<file path="src/rtl/elevator_scheduler.sv">
// elevator_scheduler
// Walks a destination queue one entry at a time, moving the car floor by
// floor on a tick time base and holding the door open at every stop.
//
// Ports:
//   clk            - single clock, all state changes on the rising edge
//   rst_n          - asynchronous active-low reset
//   start          - level, begins/restarts a run from IDLE or DONE
//   tick           - one-cycle time-base pulse, used in MOVE and DOOR only
//   address[7:0]   - registered index into the destination queue
//   destino[23:0]  - queue entry at address, only bits [1:0] are a floor code
//   piso_actual    - current floor code (00=-1, 01=1, 10=2, 11=3)
//   subiendo       - high while moving up
//   bajando        - high while moving down
//   puerta_abierta - high while the door is open
//   done           - high while the queue is exhausted

module elevator_scheduler #(
   parameter int QUEUE_LEN    = 10,
   parameter int TRAVEL_TICKS = 2,
   parameter int DOOR_TICKS   = 3
) (
   input  logic        clk,
   input  logic        rst_n,
   input  logic        start,
   input  logic        tick,
   output logic [7:0]  address,
   input  logic [23:0] destino,
   output logic [1:0]  piso_actual,
   output logic        subiendo,
   output logic        bajando,
   output logic        puerta_abierta,
   output logic        done
);

   typedef enum logic [2:0] {
      IDLE,
      FETCH,
      MOVE,
      DOOR,
      DONE
   } state_t;

   localparam int STEP_W = (TRAVEL_TICKS > 1) ? $clog2(TRAVEL_TICKS + 1) : 1;
   localparam int DOOR_W = (DOOR_TICKS > 1) ? $clog2(DOOR_TICKS + 1) : 1;
   localparam logic [STEP_W-1:0] STEP_LAST = STEP_W'(TRAVEL_TICKS - 1);
   localparam logic [DOOR_W-1:0] DOOR_LAST = DOOR_W'(DOOR_TICKS - 1);
   localparam logic [7:0]        ADDR_LAST = 8'(QUEUE_LEN - 1);

   state_t            state, state_nxt;
   logic [7:0]        address_nxt;
   logic [1:0]        piso_nxt;
   logic              subiendo_nxt, bajando_nxt, puerta_nxt, done_nxt;
   logic [STEP_W-1:0] step_cnt, step_cnt_nxt;
   logic [DOOR_W-1:0] door_cnt, door_cnt_nxt;
   logic [1:0]        target, target_nxt;
   logic [1:0]        dest_floor;
   logic [1:0]        step_floor;
   logic              can_step;

   // Only the two floor bits of a queue entry matter; the rest is folded
   // into a deliberately unused signal.
   logic unused_destino_hi;
   assign unused_destino_hi = ^destino[23:2];

   assign dest_floor = destino[1:0];

   // Floor the car reaches on its next step, and whether that step stays
   // inside 00..11 so the floor code can never wrap.
   always_comb begin
      step_floor = subiendo ? (piso_actual + 2'd1) : (piso_actual - 2'd1);
      can_step   = (subiendo && (piso_actual != 2'b11)) ||
                   (bajando  && (piso_actual != 2'b00));
   end

   // Every register lives here; the async reset puts the car at floor 1,
   // idle with the door closed.
   always_ff @(posedge clk or negedge rst_n) begin
      if (!rst_n) begin
         state          <= IDLE;
         address        <= 8'd0;
         piso_actual    <= 2'b01;
         subiendo       <= 1'b0;
         bajando        <= 1'b0;
         puerta_abierta <= 1'b0;
         done           <= 1'b0;
         step_cnt       <= '0;
         door_cnt       <= '0;
         target         <= 2'b00;
      end else begin
         state          <= state_nxt;
         address        <= address_nxt;
         piso_actual    <= piso_nxt;
         subiendo       <= subiendo_nxt;
         bajando        <= bajando_nxt;
         puerta_abierta <= puerta_nxt;
         done           <= done_nxt;
         step_cnt       <= step_cnt_nxt;
         door_cnt       <= door_cnt_nxt;
         target         <= target_nxt;
      end
   end

   // Next-state and next-output logic. Outputs are computed here as the
   // values they will hold after the edge, so all of them come out of flops.
   // Ticks seen in FETCH are dropped, and the tick that lands the car on its
   // target is consumed by the move, so the door count always starts clean.
   always_comb begin
      state_nxt    = state;
      address_nxt  = address;
      piso_nxt     = piso_actual;
      subiendo_nxt = subiendo;
      bajando_nxt  = bajando;
      puerta_nxt   = puerta_abierta;
      done_nxt     = done;
      step_cnt_nxt = step_cnt;
      door_cnt_nxt = door_cnt;
      target_nxt   = target;

      case (state)
         IDLE: begin
            if (start) begin
               state_nxt   = FETCH;
               address_nxt = 8'd0;
            end
         end

         FETCH: begin
            target_nxt = dest_floor;
            if (dest_floor == piso_actual) begin
               state_nxt    = DOOR;
               puerta_nxt   = 1'b1;
               door_cnt_nxt = '0;
            end else begin
               state_nxt    = MOVE;
               subiendo_nxt = (dest_floor > piso_actual);
               bajando_nxt  = (dest_floor < piso_actual);
               step_cnt_nxt = '0;
            end
         end

         MOVE: begin
            if (tick) begin
               if (step_cnt == STEP_LAST) begin
                  step_cnt_nxt = '0;
                  if (can_step) begin
                     piso_nxt = step_floor;
                     if (step_floor == target) begin
                        state_nxt    = DOOR;
                        subiendo_nxt = 1'b0;
                        bajando_nxt  = 1'b0;
                        puerta_nxt   = 1'b1;
                        door_cnt_nxt = '0;
                     end
                  end
               end else begin
                  step_cnt_nxt = step_cnt + 1'b1;
               end
            end
         end

         DOOR: begin
            if (tick) begin
               if (door_cnt == DOOR_LAST) begin
                  puerta_nxt   = 1'b0;
                  door_cnt_nxt = '0;
                  if (address == ADDR_LAST) begin
                     state_nxt = DONE;
                     done_nxt  = 1'b1;
                  end else begin
                     state_nxt   = FETCH;
                     address_nxt = address + 8'd1;
                  end
               end else begin
                  door_cnt_nxt = door_cnt + 1'b1;
               end
            end
         end

         DONE: begin
            if (start) begin
               state_nxt   = FETCH;
               address_nxt = 8'd0;
               done_nxt    = 1'b0;
            end
         end

         default: begin
            state_nxt = IDLE;
         end
      endcase
   end

endmodule

</file>
<file path="config.mk">
export PLATFORM = asap7
export DESIGN_NAME = elevator_scheduler
export DESIGN_NICKNAME = d
export VERILOG_FILES = /design/src/rtl/elevator_scheduler.sv
export SDC_FILE = /design/constraint.sdc
export NUM_CORES = 1
export LEC_CHECK = 0
export BUFFER_PORTS_ARGS = -buffer_cell BUFx2_ASAP7_75t_R
export CAP_MARGIN = 25
export CELL_PAD_IN_SITES_DETAIL_PLACEMENT = 1
export CELL_PAD_IN_SITES_GLOBAL_PLACEMENT = 1
export CORE_ASPECT_RATIO = 1.5
export CORE_MARGIN = 1.2
export CORE_UTILIZATION = 35
export CORNER = TC
export DETAILED_ROUTE_END_ITERATION = 8
export HOLD_SLACK_MARGIN = 3.0
export PLACE_DENSITY_LB_ADDON = 0.12
export REMOVE_ABC_BUFFERS = 1
export SLEW_MARGIN = 20
export SYNTH_ARGS = -nofsm -noshare
export SYNTH_HDL_FRONTEND = slang
export SYNTH_SLANG_ARGS = --single-unit
</file>
<file path="constraint.sdc">
# times in ps, capacitances in fF
create_clock -name clk -period 310 [get_ports clk]
set_input_delay 62 -clock clk [delete_from_list [all_inputs] [get_ports clk]]
set_output_delay 62 -clock clk [all_outputs]
set_load 2 [all_outputs]
</file>
==> results.tsv, run 1 <==
stage	metric	value	unit
synthesis	synth_comb_area_leader	compound AO/OA/AOI/OAI gates	
route	wl_per_cell	1.72	um
route	drt-total-wl	485	um
finish	final_cells	282	
setup_path	cp-end-kind	flip-flop	
sta	clock_skew	5.94	ps
setup_path	cp_slowest_cell	DFFASRHQNx1	
setup_path	slowest_delay	78	ps
floorplanning	die-area	108	um2
global_route	track_usage	5.72	%
clock_network	htreeDepth	1	
route	drt-initial-drc-count	27	
route	viasPerCell	5.83	
finish	num-fill-cells	416	
setup_path	cp.buffers_inverters	0	
synthesis	synth_compound_area_share	23.9	%
sta	worstMarginPinSlew	111	ps
route	firstDrtPassIters	2	
min_path	min_path_type	in -> async	
setup_path	r2r_cells	5	
power	p_int	0.309	mW
sta	layout_min_cycle_time	290	ps
floorplanning	core_area	60.7	um2
floorplanning	ioPinCount	42	
finish	drive_gt1_share	30.2	%
place	placedCellCount	278	
sta	rsz0062_at_grt	false	
setup_path	path_class	reg -> reg	
route	drc	0	
setup_path	crit_path_end	address[1]	
synthesis	ys_seq_elements	23	
clock_network	cts-resized-gates	0	
job	maxCapViolCount	0	
synthesis	yosys.area_share.simple	21.6	%
global_route	grt_pass1_vias	1677	
floorplanning	die_h	12.2	um
power	p_leak	18.1	nW
power	ir_worst_vdd	2.90	mV
setup_path	cp.depth	5	
global_route	grt_pass1_wl	799	um
synthesis	syn-instance-count	164	
power	sw_frac_of_total	46.1	%
route	vias	1643	
clock_network	clkSinkCount	23	
setup_path	critPathMaxFanout	10	
power	power_switching	0.265	mW
clock_network	cts_hold_buf	0	
setup_path	arrival	322	ps
synthesis	synthArstFlopShare	100	%
setup_path	worstPathRequired	342	ps
place	numPortBuffers	19	
power	power_density	21200	nW/um2
power	comb_power_share	63.9	%
sta	setup-tns-final	0	ps
synthesis	seq_area_frac_synth	39.2	%
power	p_seq_share	28.9	%
clock_network	insertion_delay	52	ps
route	postRouteAntennaNets	0	
setup_path	cp-start-kind	flip-flop	
synthesis	netlist_area	22.2	um2
sta	setup_viol	0	
place	gp_congestion	0.491	
floorplanning	fp-row-count	35	
clock_network	clockRootBuffer	BUFx2	
clock_network	postCtsSetupBuffers	0	
sta	timing.final.crit_share	93.6	%
clock_network	path_clk_slew	45	ps
floorplanning	start_util	36.6	%
sta	fmax	3450	MHz
finish	area_growth	21.8	%
sta	drv_slew	0	
setup_path	worstPathCellList	AND4x1, AND5x1, NAND2x1, OA211x2, OAI22x1	
synthesis	avgSynthCellArea	0.136	um2
sta	hold_viol	0	
setup_path	reg2reg_slack	20	ps
setup_path	rr_endpoint	address[1]	
synthesis	synthAdderAreaFrac	0.590	%
finish	fin_nets	241	
clock_network	cts_tree	done	
setup_path	path_delay_family	simple AND/OR/NAND/NOR gates	
setup_path	crit_start	address[5]	
global_route	grt.overflow.total	0	
clock_network	cts_buffer_depth	2	
synthesis	yosys.area_share.xor_xnor	5.96	%
status	status	completed	
place	hpwl	383	um
sta	max_slew_margin	65.4	%
floorplanning	dieWidth	8.91	um
synthesis	synth_ff_type	DFFASRHQNx1	
finish	n_antenna_cell	0	
clock_network	cts_buffers	3	
synthesis	yosysWarnings	1	
global_route	grt_max_degree	24	
setup_path	r2r-start	address[5]	
power	p_clk_share	7.2	%
synthesis	synth_cell_types	35	
-- sequential cells by signal, indices dropped and copies added (netlist names) --
| register | cells |
|---|---|
| subiendo | 1 |
| address | 8 |
| piso_actual | 2 |
| door_cnt | 2 |
| done | 1 |
| bajando | 1 |
| step_cnt | 2 |
| state | 3 |
| puerta_abierta | 1 |
| target | 2 |
-- metal layers --
layer | part of all wire (%) | wire length [um] | track usage, %
M6 | 0 | 0 | 0
M3 | 58 | 280 | 13.6
M7 | 0 | 0 | 0
M5 | 2.1 | 10 | 1.48
M4 | 5.4 | 26 | 1.19
M2 | 34 | 167 | 11.1
-- worst min path at each step --
stage	endpoint	start	cells after the start	slack, ps
after floorplan	piso_actual[0]	rst_n	0	35
after global placement	step_cnt[1]	step_cnt[1]	1	55
after detailed placement	step_cnt[1]	step_cnt[1]	1	56
after CTS	address[4]	rst_n	1	18
after global routing	piso_actual[1]	rst_n	1	16
final	address[7]	rst_n	1	16
-- power groups by stage --
stage | logic [mW] | registers, mW | clock network [mW]
after floorplan | 0.278 | 0.172 | 0
after global placement | 0.364 | 0.168 | 0
after detailed placement | 0.370 | 0.169 | 0
after CTS | 0.371 | 0.166 | 0.0427
after global routing | 0.387 | 0.170 | 0.0458
final | 0.367 | 0.166 | 0.0416
-- cell families after synthesis --
family	count (synthesis)
adder cells (fa/ha/maj)	1
XOR/XNOR	8
buffers and inverters	33
flip-flops	23
other	1
AO/OA/AOI/OAI	47
AND/OR/NAND/NOR	51
-- synth_stat cells, types with 2 or more instances --
library cell  count  share of area (%)
AND2x2            3                1.2
AOI21x1           4                2.1
OAI21x1           9                4.7
OA21x2            6                2.8
OA211x2           7                3.7
BUFx6f            2                1.3
AO21x1           12                4.7
XNOR2x2           3                2.2
XOR2x2            2                1.4
NAND2x1           9                3.5
AND4x1            5                2.3
INVx1            24                4.7
OR4x1             8                3.7
DFFASRHQNx1      23                 39
BUFx2             3               0.98
OR3x1             4                1.6
NOR2x1            8                3.1
OAI22x1           5                3.3
AND3x1            6                2.4
OR2x2             2               0.79
XNOR2x1           3                2.4
AOI211x1          2                1.6
OR5x1             2                1.0
-- cells in the final DEF (no fill, tap or decap) --
| master | count |
|---|---|
| OR3x1 | 4 |
| AND4x1 | 5 |
| AO22x2 | 1 |
| INVx4 | 1 |
| BUFx2 | 22 |
| OR2x2 | 2 |
| NAND2x1 | 9 |
| OR2x4 | 1 |
| OR3x2 | 1 |
| BUFx3 | 10 |
| OA211x2 | 7 |
| OR4x2 | 1 |
| AND3x1 | 6 |
| INVx1 | 24 |
| AND5x1 | 1 |
| TIEHIx1 | 23 |
| AOI211x1 | 2 |
| AO21x2 | 1 |
| MAJx2 | 1 |
| XNOR2x2 | 3 |
| INVx2 | 1 |
| AOI21x1 | 4 |
| NOR2x1 | 8 |
| OA21x2 | 6 |
| OR4x1 | 8 |
| OR5x1 | 2 |
| DFFASRHQNx1 | 23 |
| AND2x2 | 3 |
| XOR2x2 | 2 |
| OAI22x1 | 5 |
| OAI21x1 | 9 |
| INVx3 | 1 |
| XNOR2x1 | 3 |
| AO21x1 | 12 |
-- through the flow --
step                      instance area, um2  hold slack (ps)  utilization [%]  setup slack, ps  power [mW]
after floorplan                         22.5             35.3                -             24.6       0.450
after global placement                  26.8             55.2             44.1             26.7       0.532
after detailed placement                26.8             55.9             44.1             25.1       0.539
after CTS                               27.1             18.1             44.6             19.4       0.580
after global routing                    27.1             15.7             44.6             10.4       0.603
final                                   27.1             15.8             44.6             19.8       0.574
-- final cells by class --
class                           instances  area (um2)  area share, %
Clock inverter                          1      0.0875          0.323
Sequential cell                        23        8.72           32.2
Inverter                               26        1.18           4.36
Timing Repair Buffer                   29        2.26           8.34
Tap cell                               70        2.04           7.53
Multi-Input combinational cell        107        11.6           42.8
Clock buffer                            3       0.219          0.807
Tie cell                               23        1.01           3.71
(Power assumes the default switching activity.)
==> run 2: changes to the inputs <==
--- a/config.mk
+++ b/config.mk
@@ -15,7 +15,7 @@
 export CORNER = TC
 export DETAILED_ROUTE_END_ITERATION = 8
 export HOLD_SLACK_MARGIN = 3.0
-export PLACE_DENSITY_LB_ADDON = 0.12
+export PLACE_DENSITY = 0.72
 export REMOVE_ABC_BUFFERS = 1
 export SLEW_MARGIN = 20
 export SYNTH_ARGS = -nofsm -noshare
==> results.tsv, run 2 (synthesis results as in run 1) <==
stage	metric	value	unit	change
setup_path	arrival	316	ps	was 322 ps
route	drt-total-wl	446	um	was 485 um
sta	setup_viol	0		unchanged
floorplanning	core_area	60.7	um2	unchanged
sta	hold_slack	21.0	ps	was 15.8 ps
sta	rsz0062_at_grt	false		unchanged
finish	largest_reg_flops	8		unchanged
clock_network	postCtsSetupBuffers	0		unchanged
clock_network	path_clk_slew	39	ps	was 45 ps
sta	hold_viol	0		unchanged
finish	drive_gt1_share	30.2	%	unchanged
sta	timing.final.crit_share	92.1	%	was 93.6%
status	status	completed		unchanged
setup_path	cp.buffers_inverters	0		unchanged
power	total_power	0.570	mW	was 0.574 mW
setup_path	path_class	reg -> reg		unchanged
clock_network	cts_hold_buf	0		unchanged
sta	fin_ws	24.4	ps	was 19.8 ps
floorplanning	dieWidth	8.91	um	unchanged
sta	max_slew_margin	67.0	%	was 65.4%
clock_network	cts-resized-gates	0		unchanged
finish	top_register	address		unchanged
sta	layout_min_cycle_time	286	ps	was 290 ps
power	ir_worst_vdd	2.96	mV	was 2.90 mV
job	maxCapViolCount	0		unchanged
setup_path	critPathMaxFanout	8		was 10
min_path	min_path_type	in -> async		unchanged
floorplanning	ioPinCount	42		unchanged
clock_network	cts_buffers	3		unchanged
floorplanning	die_h	12.2	um	unchanged
clock_network	cts_buffer_depth	2		unchanged
place	dp_slack	26.6	ps	was 25.1 ps
setup_path	cp_slowest_cell	DFFASRHQNx1		unchanged
finish	area_growth	21.8	%	about the same
setup_path	worstPathRequired	341	ps	was 342 ps
route	drc	0		unchanged
global_route	grt_pass1_vias	1614		was 1677
sta	setup-tns-final	0	ps	unchanged
finish	n_antenna_cell	0		unchanged
place	hpwl	362	um	was 383 um
route	vias	1628		was 1643
route	drt-initial-drc-count	15		was 27
place	numPortBuffers	19		unchanged
finish	fin_nets	241		unchanged
finish	multi_input_area	11.6	um2	unchanged
route	wl_per_cell	1.58	um	was 1.72 um
setup_path	slowest_delay	85	ps	was 78 ps
clock_network	insertion_delay	49	ps	was 52 ps
sta	clock_skew	4.56	ps	was 5.94 ps
global_route	grt.overflow.total	0		unchanged
sta	drv_slew	0		unchanged
setup_path	cp-end-kind	flip-flop		unchanged
sta	worstMarginPinSlew	106	ps	was 111 ps
clock_network	htreeDepth	1		unchanged
place	placedCellCount	278		unchanged
clock_network	clockRootBuffer	BUFx2		unchanged
finish	final_common_cell	INVx1		unchanged
clock_network	cts_tree	done		unchanged
finish	largestRegisters	address: 8 flops, state: 3 flops		unchanged
power	p_leak	18.0	nW	was 18.1 nW
floorplanning	die-area	108	um2	unchanged
route	postRouteAntennaNets	0		unchanged
floorplanning	start_util	36.6	%	unchanged
global_route	grt_max_degree	24		unchanged
setup_path	path_delay_family	compound AO/OA/AOI/OAI gates		was simple AND/OR/NAND/NOR gates
route	viasPerCell	5.77		was 5.83
route	firstDrtPassIters	2		unchanged
sta	fmax	3500	MHz	was 3450 MHz
floorplanning	fp-row-count	35		unchanged
global_route	track_usage	5.38	%	was 5.72%
finish	final_cell_mix	INVx1 (24), DFFASRHQNx1 (23), TIEHIx1 (23), BUFx2 (23), AO21x1 (12)		was INVx1 (24), DFFASRHQNx1 (23), TIEHIx1 (23), BUFx2 (22), AO21x1 (12)
clock_network	clkSinkCount	23		unchanged
finish	num-fill-cells	410		was 416
power	power_density	21000	nW/um2	was 21200 nW/um2
global_route	grt_pass1_wl	770	um	was 799 um
finish	final_cells	282		unchanged
setup_path	cp-start-kind	flip-flop		unchanged
place	gp_congestion	0.514		was 0.491
finish	seqCellArea	8.72	um2	unchanged
setup_path	cpMostUsedCell	OA211x2		
setup_path	worstPathCellList	NOR2x1, NAND2x1, OA211x2, OA211x2, OAI22x1		was AND4x1, AND5x1, NAND2x1, OA211x2, OAI22x1
## run 2: cell types whose count changed in the layout (fill, tap and decap cells not counted), sizes merged
cell,previous run,this run
INV,27,26
BUF,32,33
## run 2: layout make-up
cell class,count,area share [%]
Multi-Input combinational cell,107,42.8
Sequential cell,23,32.2
Timing Repair Buffer,29,8.34
Tap cell,70,7.53
Inverter,26,4.36
Tie cell,23,3.71
Clock buffer,4,1.08
## run 2: power by group
| group | total [mW] | switching, mW | leakage [nW] | internal, mW |
|---|---|---|---|---|
| sequential | 0.165 | 0.0411 | 3.84 | 0.124 |
| clock | 0.0396 | 0.0263 | 0.273 | 0.0132 |
| combinational | 0.365 | 0.190 | 13.9 | 0.175 |
| total | 0.570 | 0.258 | 18.0 | 0.312 |
## run 2: per-layer routing
metal / routed length [um] / track usage (%) / vias to the layer above
M1: - / - / 636
M2: 164 / 11.1 / 922
M3: 247 / 12.1 / 61
M4: 25 / 1.31 / 9
M5: 9 / 1.37 / 0
M6: 0 / 0 / 0
M7: 0 / 0 / -
## run 2: path summary, 6_finish.rpt
kind,from,end,slack [ps],cells past startpoint
worst max register to register,state[1],address[5],24,5
min in group clk,destino[0],target[0],31,2
worst max-delay path,state[1],address[5],24,5
worst min register to register,step_cnt[1],step_cnt[1],53,1
worst min-delay path,rst_n,address[5],21,1
max in group asynchronous,rst_n,piso_actual[0],235,1
## run 2: worst reg2reg max path, stage by stage (launching register included)
cell	delay (ps)
DFFASRHQNx1	85
NOR2x1	33
NAND2x1	37
OA211x2	53
OA211x2	46
OAI22x1	14
## run 2: per-stage QoR
stage	utilization, %	instance area [um2]
2_1_floorplan	-	22.5
3_3_place_gp	44.1	26.8
3_5_place_dp	44.1	26.8
4_1_cts	44.6	27.1
5_1_grt	44.6	27.1
6_report	44.6	27.1
==> run 3: changes to the inputs <==
--- a/config.mk
+++ b/config.mk
@@ -15,7 +15,7 @@
 export CORNER = TC
 export DETAILED_ROUTE_END_ITERATION = 8
 export HOLD_SLACK_MARGIN = 3.0
-export PLACE_DENSITY = 0.72
+export PLACE_DENSITY = 0.74
 export REMOVE_ABC_BUFFERS = 1
 export SLEW_MARGIN = 20
 export SYNTH_ARGS = -nofsm -noshare
==> constraint.sdc (replaced) <==
# times in ps, capacitances in fF
create_clock -name clk -period 260 [get_ports clk]
set_input_delay 52 -clock clk [delete_from_list [all_inputs] [get_ports clk]]
set_output_delay 52 -clock clk [all_outputs]
set_load 2 [all_outputs]
==> results.tsv, run 3 (synthesis results as in run 1) <==
stage	metric	value	unit	change
sta	worstMarginPinSlew	107	ps	was 106 ps
floorplanning	dieWidth	8.91	um	unchanged
floorplanning	start_util	36.6	%	unchanged
route	viasPerCell	5.55		was 5.77
min_path	min_path_type	in -> async		unchanged
power	p_leak	23.6	nW	was 18.0 nW
setup_path	path_delay_family	simple AND/OR/NAND/NOR gates		was compound AO/OA/AOI/OAI gates
sta	fin_ws	-5.37	ps	was 24.4 ps
finish	final_cell_mix	BUFx3 (44), INVx1 (24), DFFASRHQNx1 (23), TIEHIx1 (23), BUFx2 (23)		was INVx1 (24), DFFASRHQNx1 (23), TIEHIx1 (23), BUFx2 (23), AO21x1 (12)
clock_network	cts_buffers	3		unchanged
setup_path	cp.buffers_inverters	0		unchanged
route	firstDrtPassIters	2		unchanged
clock_network	cts_hold_buf	0		unchanged
sta	clock_skew	4.47	ps	was 4.56 ps
setup_path	cp-start-kind	flip-flop		unchanged
sta	timing.final.crit_share	102	%	was 92.1%
global_route	grt_max_degree	24		unchanged
global_route	grt_pass1_wl	827	um	was 770 um
status	status	complete, but fails checks		was completed
sta	layout_min_cycle_time	265	ps	was 286 ps
setup_path	slowest_delay	82	ps	was 85 ps
global_route	track_usage	5.84	%	was 5.38%
clock_network	clkSinkCount	23		unchanged
place	hpwl	397	um	was 362 um
route	vias	1765		was 1628
finish	n_antenna_cell	0		unchanged
clock_network	cts_tree	done		unchanged
sta	setup_viol	3		was 0
sta	hold_viol	0		unchanged
job	maxCapViolCount	0		unchanged
global_route	grt.overflow.total	0		unchanged
finish	largest_reg_flops	8		unchanged
setup_path	arrival	297	ps	was 316 ps
floorplanning	die-area	108	um2	unchanged
finish	seqCellArea	8.72	um2	unchanged
clock_network	insertion_delay	49	ps	about the same
finish	largestRegisters	address: 8 flops, state: 3 flops		unchanged
sta	drv_slew	0		unchanged
finish	drive_gt1_share	41.5	%	was 30.2%
clock_network	clockRootBuffer	BUFx2		unchanged
route	postRouteAntennaNets	0		unchanged
status	violations	setup timing		
route	dr_wl_m4	21	um	was 25 um
floorplanning	fp-row-count	35		unchanged
setup_path	cp-end-kind	flip-flop		unchanged
setup_path	worstPathRequired	292	ps	was 341 ps
setup_path	critPathMaxFanout	4		was 8
finish	area_growth	37.4	%	was 21.8%
route	wl_per_cell	1.55	um	was 1.58 um
finish	multi_input_area	11.8	um2	was 11.6 um2
finish	top_register	address		unchanged
route	wl_m2	165	um	was 164 um
clock_network	htreeDepth	1		unchanged
finish	final_cells	318		was 282
finish	fin_nets	277		was 241
route	drt-total-wl	494	um	was 446 um
sta	rsz0062_at_grt	true		was false
place	gp_congestion	0.521		was 0.514
power	total_power	0.802	mW	was 0.570 mW
setup_path	path_class	reg -> reg		unchanged
finish	final_common_cell	BUFx3		was INVx1
place	numPortBuffers	19		unchanged
setup_path	worstPathCellList	AND3x1, OR4x1, OR4x2, NAND2x1, AND4x1		was NOR2x1, NAND2x1, OA211x2, OA211x2, OAI22x1
clock_network	cts_buffer_depth	2		unchanged
clock_network	path_clk_slew	38	ps	was 39 ps
route	drt-initial-drc-count	48		was 15
finish	num-fill-cells	441		was 410
floorplanning	die_h	12.2	um	unchanged
place	placedCellCount	305		was 278
sta	fmax	3770	MHz	was 3500 MHz
floorplanning	ioPinCount	42		unchanged
route	drc	0		unchanged
setup_path	cp_slowest_cell	DFFASRHQNx1		unchanged
sta	max_slew_margin	66.5	%	was 67.0%
floorplanning	core_area	60.7	um2	unchanged
power	ir_worst_vdd	3.82	mV	was 2.96 mV
global_route	grt_pass1_vias	1749		was 1614
power	power_density	26200	nW/um2	was 21000 nW/um2
route	dr_wl_m3	295	um	was 247 um
[run 3: cell count changes in the layout (fill, tap and decap cells not counted), moves of 2 or more]
| cell | change |
|---|---|
| BUFx3 | +34 |
| BUFx6f | +2 |
| NAND2x1 | -2 |
| NAND2x2 | +2 |
[run 3: path summary, 6_finish.rpt]
kind | depth (start not counted) | start | slack [ps] | end
setup / recovery | 5 | piso_actual[0] | -5 | state[0]
hold / removal | 1 | rst_n | 12 | address[6]
setup reg to reg | 5 | piso_actual[0] | -5 | state[0]
hold reg to reg | 1 | step_cnt[1] | 53 | step_cnt[1]
max in group asynchronous | 1 | rst_n | 195 | piso_actual[0]
min in group clk | 2 | destino[0] | 21 | target[0]
[run 3: routing by layer]
metal | part of all wire, % | GRT usage [%]
M5 | 2.2 | 1.67
M2 | 33 | 10.7
M7 | 0 | 0
M4 | 4.3 | 1.38
M6 | 0 | 0
M3 | 60 | 14.1
[run 3: per-stage QoR]
stage / setup TNS [ps] / area (um2) / hold WS, ps / util (%) / worst slack, ps
3_5_place_dp: -6.37 / 29.2 / 55.5 / 48.0 / -3.99
5_1_grt: -87.4 / 30.6 / 11.3 / 50.3 / -12.5
6_report: -10.5 / 30.6 / 12.2 / 50.3 / -5.37
2_1_floorplan: -196 / 22.5 / 25.3 / - / -25.4
4_1_cts: -11.3 / 29.7 / 11.3 / 48.8 / -4.98
3_3_place_gp: -6.28 / 29.2 / 55.3 / 48.0 / -4.10
[run 3: report_power, final]
group | leakage [nW] | total [mW] | switching (mW) | internal, mW
Clock | 0.273 | 0.0462 | 0.0305 | 0.0157
Sequential | 3.84 | 0.184 | 0.0360 | 0.148
Combinational | 19.4 | 0.572 | 0.268 | 0.304
Total | 23.6 | 0.802 | 0.334 | 0.468
[run 3: layout make-up]
class                   count  area share, %
well taps                  70           6.68
flip-flops and latches     23           28.5
tie cells                  23           3.29
repair buffers             65           18.1
clock buffers               4          0.954
multi-input cells         107           38.6
inverters                  26           3.86
[run 3: timing repair]
item,in CTS,in global routing
pin swaps,7,12
setup buffers,1,8
resized for setup,2,3
cloned,0,0
setup endpoints to repair,6,17
[run 3: worst reg2reg max path: stages (launching register included)]
cell         delay [ps]
DFFASRHQNx1          82
AND3x1               28
OR4x1                40
OR4x2                52
NAND2x1              17
AND4x1               29
